File: config.mk
export PLATFORM = ihp-sg13g2
export DESIGN_NAME = viterbi_frame_ctrl_flat
export DESIGN_NICKNAME = d
export VERILOG_FILES = /design/src/rtl/viterbi_frame_ctrl_if.sv /design/src/rtl/viterbi_frame_ctrl.sv /design/src/flat_wrapper.sv
export SDC_FILE = /design/constraint.sdc
export NUM_CORES = 2
export LEC_CHECK = 0
export BUFFER_PORTS_ARGS = -buffer_cell sg13g2_buf_2
export CAP_MARGIN = 40
export CELL_PAD_IN_SITES_DETAIL_PLACEMENT = 1
export CELL_PAD_IN_SITES_GLOBAL_PLACEMENT = 2
export CORE_ASPECT_RATIO = 1.5
export CORE_MARGIN = 35
export CORE_UTILIZATION = 46
export DETAILED_ROUTE_END_ITERATION = 8
export GPL_ROUTABILITY_DRIVEN = 1
export PLACE_DENSITY = 0.92
export SETUP_SLACK_MARGIN = 0.5
export SLEW_MARGIN = 20
export SYNTH_ARGS = -nofsm -noshare
export SYNTH_HDL_FRONTEND = slang
export SYNTH_SLANG_ARGS = --single-unit
File: constraint.sdc
create_clock -name Clk -period 2.4 [get_ports Clk]
set_clock_uncertainty 0.15 [all_clocks]
set_input_delay 0.6 -clock Clk [delete_from_list [all_inputs] [get_ports Clk]]
set_output_delay 0.6 -clock Clk [all_outputs]
set_load 0.1 [all_outputs]
File: src/rtl/viterbi_frame_ctrl_if.sv
// Handshake bundle between the frame sequencer and its neighbours:
// request side, deinterleaver input, decoder port and descrambler output.
interface viterbi_frame_ctrl_if #(
  parameter int LEN_W = 9
);
  logic             req_valid;
  logic [LEN_W-1:0] req_len;
  logic             req_ready;
  logic             in_bit;
  logic             in_valid;
  logic             in_ready;
  logic             dec_Start;
  logic             dec_x;
  logic [LEN_W-1:0] dec_Length;
  logic             dec_Out;
  logic             dec_Valid;
  logic             out_bit;
  logic             out_valid;
  logic             out_last;
  logic             done;
  logic             err;
  logic             busy;

  modport master (
    output req_valid, req_len, in_bit, in_valid, dec_Out, dec_Valid,
    input  req_ready, in_ready, dec_Start, dec_x, dec_Length,
           out_bit, out_valid, out_last, done, err, busy
  );

  modport slave (
    input  req_valid, req_len, in_bit, in_valid, dec_Out, dec_Valid,
    output req_ready, in_ready, dec_Start, dec_x, dec_Length,
           out_bit, out_valid, out_last, done, err, busy
  );
endinterface

File: src/rtl/viterbi_frame_ctrl.sv
// Frame sequencer for the 64-state Viterbi decoder: buffers 2*len coded bits,
// streams them gap-free under Start, then forwards len decoded bits.
// Optional WAIT watchdog enabled by defining VITERBI_CTRL_TIMEOUT_EN.
module viterbi_frame_ctrl #(
  parameter int FRAME   = 512,
  parameter int LEN_W   = 9,
  parameter int TIMEOUT = 4096
) (
  input  logic                 Clk,
  input  logic                 Reset,
  viterbi_frame_ctrl_if.slave  bus
);

  localparam int CNT_W = LEN_W + 1;
  localparam int AW    = $clog2(2 * FRAME);
  localparam logic [CNT_W-1:0] FRAME_L = CNT_W'(FRAME);
  localparam logic [CNT_W-1:0] CONE_L  = {{(CNT_W-1){1'b0}}, 1'b1};
  localparam logic [LEN_W-1:0] LONE_L  = {{(LEN_W-1){1'b0}}, 1'b1};

  if (FRAME > (1 << LEN_W) || TIMEOUT < 1) begin : g_bad_cfg
    $error("viterbi_frame_ctrl: FRAME must fit LEN_W and TIMEOUT must be positive");
  end

  typedef enum logic [2:0] {
    S_IDLE  = 3'd0,
    S_LOAD  = 3'd1,
    S_RUN   = 3'd2,
    S_WAIT  = 3'd3,
    S_DRAIN = 3'd4,
    S_CLEAR = 3'd5
  } state_e;

  state_e           state_q, state_d;
  logic [LEN_W-1:0] len_q, len_d;
  logic [CNT_W-1:0] wcnt_q, wcnt_d;
  logic [CNT_W-1:0] rcnt_q, rcnt_d;
  logic [LEN_W-1:0] ocnt_q, ocnt_d;
  logic             dec_x_q, dec_x_d;
  logic             out_bit_q, out_bit_d;
  logic             out_valid_q, out_valid_d;
  logic             out_last_q, out_last_d;
  logic             done_q, done_d;
  logic             err_q, err_d;
  logic             req_ready_q, in_ready_q, busy_q, dec_start_q;
  logic             buf_we_s;
  logic [CNT_W-1:0] last_idx_s;
  logic [CNT_W-1:0] rnext_s;
  logic             buf_q [0:2*FRAME-1];

`ifdef VITERBI_CTRL_TIMEOUT_EN
  localparam int TMO_W = $clog2(TIMEOUT + 1);
  localparam logic [TMO_W-1:0] TMO_LAST_L = TMO_W'(TIMEOUT - 1);
  logic [TMO_W-1:0] tmo_q, tmo_d;
`endif

  assign last_idx_s = {len_q, 1'b0} - CONE_L;
  assign rnext_s    = rcnt_q + CONE_L;

  // Next-state and next-output logic for the frame sequencer.
  always_comb begin
    state_d     = state_q;
    len_d       = len_q;
    wcnt_d      = wcnt_q;
    rcnt_d      = rcnt_q;
    ocnt_d      = ocnt_q;
    dec_x_d     = 1'b0;
    out_bit_d   = 1'b0;
    out_valid_d = 1'b0;
    out_last_d  = 1'b0;
    done_d      = 1'b0;
    err_d       = 1'b0;
    buf_we_s    = 1'b0;
`ifdef VITERBI_CTRL_TIMEOUT_EN
    tmo_d       = tmo_q;
`endif
    case (state_q)
      S_IDLE: begin
        if (bus.req_valid) begin
          len_d = bus.req_len;
          if (bus.req_len == {LEN_W{1'b0}} || {1'b0, bus.req_len} >= FRAME_L) begin
            err_d = 1'b1;
          end else begin
            state_d = S_LOAD;
            wcnt_d  = {CNT_W{1'b0}};
          end
        end else begin
          state_d = S_IDLE;
        end
      end
      S_LOAD: begin
        if (bus.in_valid) begin
          buf_we_s = 1'b1;
          wcnt_d   = wcnt_q + CONE_L;
          if (wcnt_q == last_idx_s) begin
            // Bit 0 is already stored, so it can be on dec_x in the first Start cycle.
            state_d = S_RUN;
            rcnt_d  = {CNT_W{1'b0}};
            dec_x_d = buf_q[0];
          end else begin
            state_d = S_LOAD;
          end
        end else begin
          state_d = S_LOAD;
        end
      end
      S_RUN: begin
        if (rcnt_q == last_idx_s) begin
          state_d = S_WAIT;
`ifdef VITERBI_CTRL_TIMEOUT_EN
          tmo_d   = {TMO_W{1'b0}};
`endif
        end else begin
          rcnt_d  = rnext_s;
          dec_x_d = buf_q[rnext_s[AW-1:0]];
        end
      end
      S_WAIT: begin
        // The cycle that shows dec_Valid already carries decoded bit 0.
        if (bus.dec_Valid) begin
          state_d     = S_DRAIN;
          out_bit_d   = bus.dec_Out;
          out_valid_d = 1'b1;
          out_last_d  = (len_q == LONE_L);
          ocnt_d      = LONE_L;
        end else begin
`ifdef VITERBI_CTRL_TIMEOUT_EN
          if (tmo_q == TMO_LAST_L) begin
            err_d   = 1'b1;
            state_d = S_CLEAR;
          end else begin
            tmo_d   = tmo_q + {{(TMO_W-1){1'b0}}, 1'b1};
          end
`else
          state_d = S_WAIT;
`endif
        end
      end
      S_DRAIN: begin
        if (ocnt_q == len_q) begin
          done_d  = 1'b1;
          state_d = S_CLEAR;
        end else begin
          out_bit_d   = bus.dec_Out;
          out_valid_d = 1'b1;
          out_last_d  = (ocnt_q == len_q - LONE_L);
          ocnt_d      = ocnt_q + LONE_L;
        end
      end
      S_CLEAR: begin
        state_d = S_IDLE;
      end
      default: begin
        state_d = S_IDLE;
      end
    endcase
  end

  // State, counters and registered outputs.
  always_ff @(posedge Clk) begin
    if (Reset) begin
      state_q     <= S_IDLE;
      len_q       <= {LEN_W{1'b0}};
      wcnt_q      <= {CNT_W{1'b0}};
      rcnt_q      <= {CNT_W{1'b0}};
      ocnt_q      <= {LEN_W{1'b0}};
      dec_x_q     <= 1'b0;
      out_bit_q   <= 1'b0;
      out_valid_q <= 1'b0;
      out_last_q  <= 1'b0;
      done_q      <= 1'b0;
      err_q       <= 1'b0;
      req_ready_q <= 1'b1;
      in_ready_q  <= 1'b0;
      busy_q      <= 1'b0;
      dec_start_q <= 1'b0;
`ifdef VITERBI_CTRL_TIMEOUT_EN
      tmo_q       <= {TMO_W{1'b0}};
`endif
    end else begin
      state_q     <= state_d;
      len_q       <= len_d;
      wcnt_q      <= wcnt_d;
      rcnt_q      <= rcnt_d;
      ocnt_q      <= ocnt_d;
      dec_x_q     <= dec_x_d;
      out_bit_q   <= out_bit_d;
      out_valid_q <= out_valid_d;
      out_last_q  <= out_last_d;
      done_q      <= done_d;
      err_q       <= err_d;
      req_ready_q <= (state_d == S_IDLE);
      in_ready_q  <= (state_d == S_LOAD);
      busy_q      <= (state_d != S_IDLE);
      dec_start_q <= (state_d == S_RUN) || (state_d == S_WAIT) || (state_d == S_DRAIN);
`ifdef VITERBI_CTRL_TIMEOUT_EN
      tmo_q       <= tmo_d;
`endif
    end
  end

  // Coded-bit buffer; contents need no reset.
  always_ff @(posedge Clk) begin
    if (buf_we_s) begin
      buf_q[wcnt_q[AW-1:0]] <= bus.in_bit;
    end
  end

  assign bus.req_ready  = req_ready_q;
  assign bus.in_ready   = in_ready_q;
  assign bus.busy       = busy_q;
  assign bus.dec_Start  = dec_start_q;
  assign bus.dec_x      = dec_x_q;
  assign bus.dec_Length = len_q;
  assign bus.out_bit    = out_bit_q;
  assign bus.out_valid  = out_valid_q;
  assign bus.out_last   = out_last_q;
  assign bus.done       = done_q;
  assign bus.err        = err_q;

endmodule

File: src/flat_wrapper.sv
// flat-port wrapper written by rule: the top's interface ports become plain ports
module viterbi_frame_ctrl_flat 
#(
  parameter int FRAME   = 512,
  parameter int LEN_W   = 9,
  parameter int TIMEOUT = 4096
)
  (Clk, Reset, bus_req_valid, bus_req_len, bus_in_bit, bus_in_valid, bus_dec_Out, bus_dec_Valid, bus_req_ready, bus_in_ready, bus_dec_Start, bus_dec_x, bus_dec_Length, bus_out_bit, bus_out_valid, bus_out_last, bus_done, bus_err, bus_busy);
  viterbi_frame_ctrl_if #(.LEN_W(LEN_W)) bus_i ();
  input  logic Clk;
  input  logic Reset;
  input wire logic [$bits(bus_i.req_valid)-1:0] bus_req_valid;
  input wire logic [$bits(bus_i.req_len)-1:0] bus_req_len;
  input wire logic [$bits(bus_i.in_bit)-1:0] bus_in_bit;
  input wire logic [$bits(bus_i.in_valid)-1:0] bus_in_valid;
  input wire logic [$bits(bus_i.dec_Out)-1:0] bus_dec_Out;
  input wire logic [$bits(bus_i.dec_Valid)-1:0] bus_dec_Valid;
  output wire logic [$bits(bus_i.req_ready)-1:0] bus_req_ready;
  output wire logic [$bits(bus_i.in_ready)-1:0] bus_in_ready;
  output wire logic [$bits(bus_i.dec_Start)-1:0] bus_dec_Start;
  output wire logic [$bits(bus_i.dec_x)-1:0] bus_dec_x;
  output wire logic [$bits(bus_i.dec_Length)-1:0] bus_dec_Length;
  output wire logic [$bits(bus_i.out_bit)-1:0] bus_out_bit;
  output wire logic [$bits(bus_i.out_valid)-1:0] bus_out_valid;
  output wire logic [$bits(bus_i.out_last)-1:0] bus_out_last;
  output wire logic [$bits(bus_i.done)-1:0] bus_done;
  output wire logic [$bits(bus_i.err)-1:0] bus_err;
  output wire logic [$bits(bus_i.busy)-1:0] bus_busy;
  assign bus_i.req_valid = bus_req_valid;
  assign bus_i.req_len = bus_req_len;
  assign bus_i.in_bit = bus_in_bit;
  assign bus_i.in_valid = bus_in_valid;
  assign bus_i.dec_Out = bus_dec_Out;
  assign bus_i.dec_Valid = bus_dec_Valid;
  assign bus_req_ready = bus_i.req_ready;
  assign bus_in_ready = bus_i.in_ready;
  assign bus_dec_Start = bus_i.dec_Start;
  assign bus_dec_x = bus_i.dec_x;
  assign bus_dec_Length = bus_i.dec_Length;
  assign bus_out_bit = bus_i.out_bit;
  assign bus_out_valid = bus_i.out_valid;
  assign bus_out_last = bus_i.out_last;
  assign bus_done = bus_i.done;
  assign bus_err = bus_i.err;
  assign bus_busy = bus_i.busy;
  viterbi_frame_ctrl #(.FRAME(FRAME), .LEN_W(LEN_W), .TIMEOUT(TIMEOUT)) u_core (.Clk(Clk), .Reset(Reset), .bus(bus_i));
endmodule
==> reports/results.tsv <==
stage	metric	value	unit
run_status	status	complete, but fails checks	
run_status	failed_checks	fanout limit, setup timing	
detailed_routing	avgViaCountPerCell	6.51	
worst_setup_path	end_kind	flop	
place	dp_cells	6392	
detailed_routing	num_vias	43348	
power	p_total	42.7	mW
worst_setup_path	timing.rr.start	u_core.rcnt_q[1]$_SDFFE_PP0P_	
worst_setup_path	worstPathRequired	2.56	ns
worst_hold_path	hold_depth	1	
synthesis	syn_area	103000	um^2
floorplan	die_h	649	um
clock_tree	htree_levels	5	
worst_setup_path	critPathMaxFanout	8	
finish	drive_above_1_share	13.2	%
finish	nets	6673	
sta	post-route-period-util	101	%
floorplan	tap_cells	0	
place	hpwlAfterDp	211	mm
global_route	antenna_found_initial	5	
sta	setup_viol	1	
detailed_routing	drc	0	
floorplan	dieArea	296000	um^2
finish	final_cells	6663	
detailed_routing	first_iter_violations	3233	
worst_setup_path	start_kind	flop	
global_route	overflow	0	
clock_tree	cts_tree	done	
sta	slew-limit-headroom	84.3	%
synthesis	synthDistinctLibCells	40	
clock_tree	path_clk_slew	0.03	ns
worst_setup_path	cp_data_arrival_time	2.58	ns
clock_tree	clk_path_buf_depth	4	
floorplan	core-area	221000	um^2
worst_hold_path	hold_end	u_core.buf_q[642]$_DFFE_PP_	
power	p_leak	6140	nW
sta	finalWorstSetupSlack	-0.0200	ns
sta	tightestPinTransition	0.393	ns
clock_tree	cts_buffers	184	
floorplan	die_x	456	um
clock_tree	insertion_delay	0.43	ns
synthesis	yosysSeqAreaShare	51.2	%
synthesis	syn-mean-instance-area	21.0	um^2
finish	antennaDiodeCount	0	
global_route	grt_max_degree	17	
detailed_routing	first_pass_iters	5	
power	ir_worst_vdd	12900	uV
place	gp_congestion	0.528	
sta	min_period	2.42	ns
detailed_routing	routedWlPerCell	41.9	um
worst_hold_path	hp-start	u_core.buf_q[642]$_DFFE_PP_	
floorplan	num_io_pins	35	
worst_setup_path	path_class	reg -> reg	
synthesis	yosysWarnings	1	
synthesis	syn_inst	4889	
sta	timing.fmax	413	MHz
sta	fin_setup_tns	-0.0200	ns
synthesis	ys_ff_latch	1075	
sta	rsz0062_at_grt	true	
worst_setup_path	r2r_setup_slack	-0.02	ns
finish	final_cell_mix	mux2_1, tiehi, dfrbpq_1, nand2_1, buf_1	
finish	area_growth	23.3	%
floorplan	start_util	46.4	%
worst_setup_path	reg2reg_depth	12	
global_route	first_global_vias	43287	
sta	slew_viol_final	0	
finish	layout_commonest_cell	mux2_1	
global_route	grt_first_pass_wirelength	390	mm
floorplan	row_count	152	
detailed_routing	finalWirelength	279	mm
place	io_buffers	34	
finish	final_core_util	57.2	%
power	power_density	337	nW/um^2
sta	whs	0.167	ns
clock_tree	clock-sinks	1075	
global_route	gr-usage-all-layers	11.7	%
clock_tree	clockRootBuffer	buf_16	
worst_hold_path	hold_path_class	reg -> reg	
detailed_routing	drtAntennaViolNets	0	
sta	hold_viol	0	
worst_setup_path	reg2reg_to	u_core.bus.dec_x$_SDFF_PP0_	
finish	nFillCells	13249	
flow_run	cap_violations	0	
sta	drv_fanout	1	
==> cells in the mapped netlist (all sizes together) <==
library cell	instances	area (um^2)
mux2	1109	20100
nor3	42	410
inv	49	269
nand3b	23	292
nand3	45	408
nand2	745	5410
dfrbpq	1075	52700
or3	5	63.5
mux4	233	8880
nor2	542	3950
a21o	19	241
xnor2	42	610
buf	560	5280
a22oi	42	456
and4	6	87.1
or2	10	90.7
nand4	21	229
tiehi	1	7.26
or4	3	43.5
nor4	12	174
a21oi	70	640
and2	29	263
nor2b	40	367
o21ai	77	699
a221oi	44	639
nand2b	30	272
xor2	9	131
and3	6	76.2
==> metal layers <==
layer | routed length [um] | global-route usage (%) | share of wire [%] | up-vias
Metal1 | - | - | - | 20481
Metal3 | 105000 | 16.1 | 38 | 1725
Metal2 | 153000 | 30.8 | 55 | 21108
Metal4 | 20500 | 1.53 | 7.4 | 34
Metal5 | 315 | 0 | 0.11 | -
==> report_power, final <==
part           internal (mW)  total (mW)  switching, mW
clock network           11.6        17.5           5.85
logic                  0.207       0.834          0.626
registers               24.3        24.3         0.0263
total                   36.2        42.7           6.50
==> repair_timing <==
item                                   4_1_cts  5_1_grt
hold buffers                                 0        0
endpoints found under the hold margin        0        0
pin swaps                                   32       33
cloned                                       0        0
setup endpoints to repair                  953      866
setup buffers                               41       38
resized for setup                          169      236
==> how the worst max path moves through the flow <==
stage	from	endpoint	slack [ns]	depth (start not counted)
after CTS	u_core.rcnt_q[0]$_SDFFE_PP0P_	u_core.bus.dec_x$_SDFF_PP0_	0.03	14
final	u_core.rcnt_q[1]$_SDFFE_PP0P_	u_core.bus.dec_x$_SDFF_PP0_	-0.02	12
after global placement	u_core.rcnt_q[0]$_SDFFE_PP0P_	u_core.bus.dec_x$_SDFF_PP0_	-0.21	12
after floorplan	u_core.bus.dec_Length[1]$_SDFFE_PP0P_	u_core.bus.in_ready$_SDFF_PP0_	0.35	13
after global routing	u_core.rcnt_q[0]$_SDFFE_PP0P_	u_core.bus.dec_x$_SDFF_PP0_	-0.11	14
after detailed placement	u_core.rcnt_q[0]$_SDFFE_PP0P_	u_core.bus.dec_x$_SDFF_PP0_	-0.49	14
==> kinds of logic after synthesis <==
family | after synthesis | share of synthesized area [%]
simple gates | 1559 | 11.8
buf+inv | 609 | 5.40
other cells | 1 | 0.00706
mux | 1342 | 28.2
flops | 1075 | 51.2
xor+xnor | 51 | 0.720
compound gates | 252 | 2.60
==> final cells by class <==
class,count,area [um^2],share of cell area (%)
sequential,1075,52700,41.6
multi-input combinational,3204,45000,35.5
timing repair buffer,1068,12300,9.70
clock buffer,192,8710,6.87
tie,1075,7800,6.15
inverter,49,270,0.213
==> critical path, cell delays in order (launching register included) <==
cell and delay, ns:
dfrbpq_2 0.23, buf_4 0.15, buf_4 0.11, nand2b_1 0.18
o21ai_1 0.29, a22oi_1 0.13, a221oi_1 0.31, buf_2 0.17
o21ai_1 0.07, and2_1 0.10, a21o_1 0.12, a221oi_1 0.15
a21o_1 0.14
==> registers in the layout, indices dropped and copies added, names as in the netlist, 3 cells and up <==
| name | flops |
|---|---|
| u_core.ocnt_q | 9 |
| u_core.bus.dec_Length | 9 |
| u_core.state_q | 3 |
| u_core.rcnt_q | 10 |
| u_core.buf_q | 1024 |
| u_core.wcnt_q | 10 |
==> metrics by stage <==
step,area (um^2),worst slack [ns]
global placement,115000,-0.213
detailed placement,115000,-0.493
finish,127000,-0.0200
floorplan,111000,0.353
CTS,125000,0.0338
global route,127000,-0.108
(Power assumes the default switching activity.)
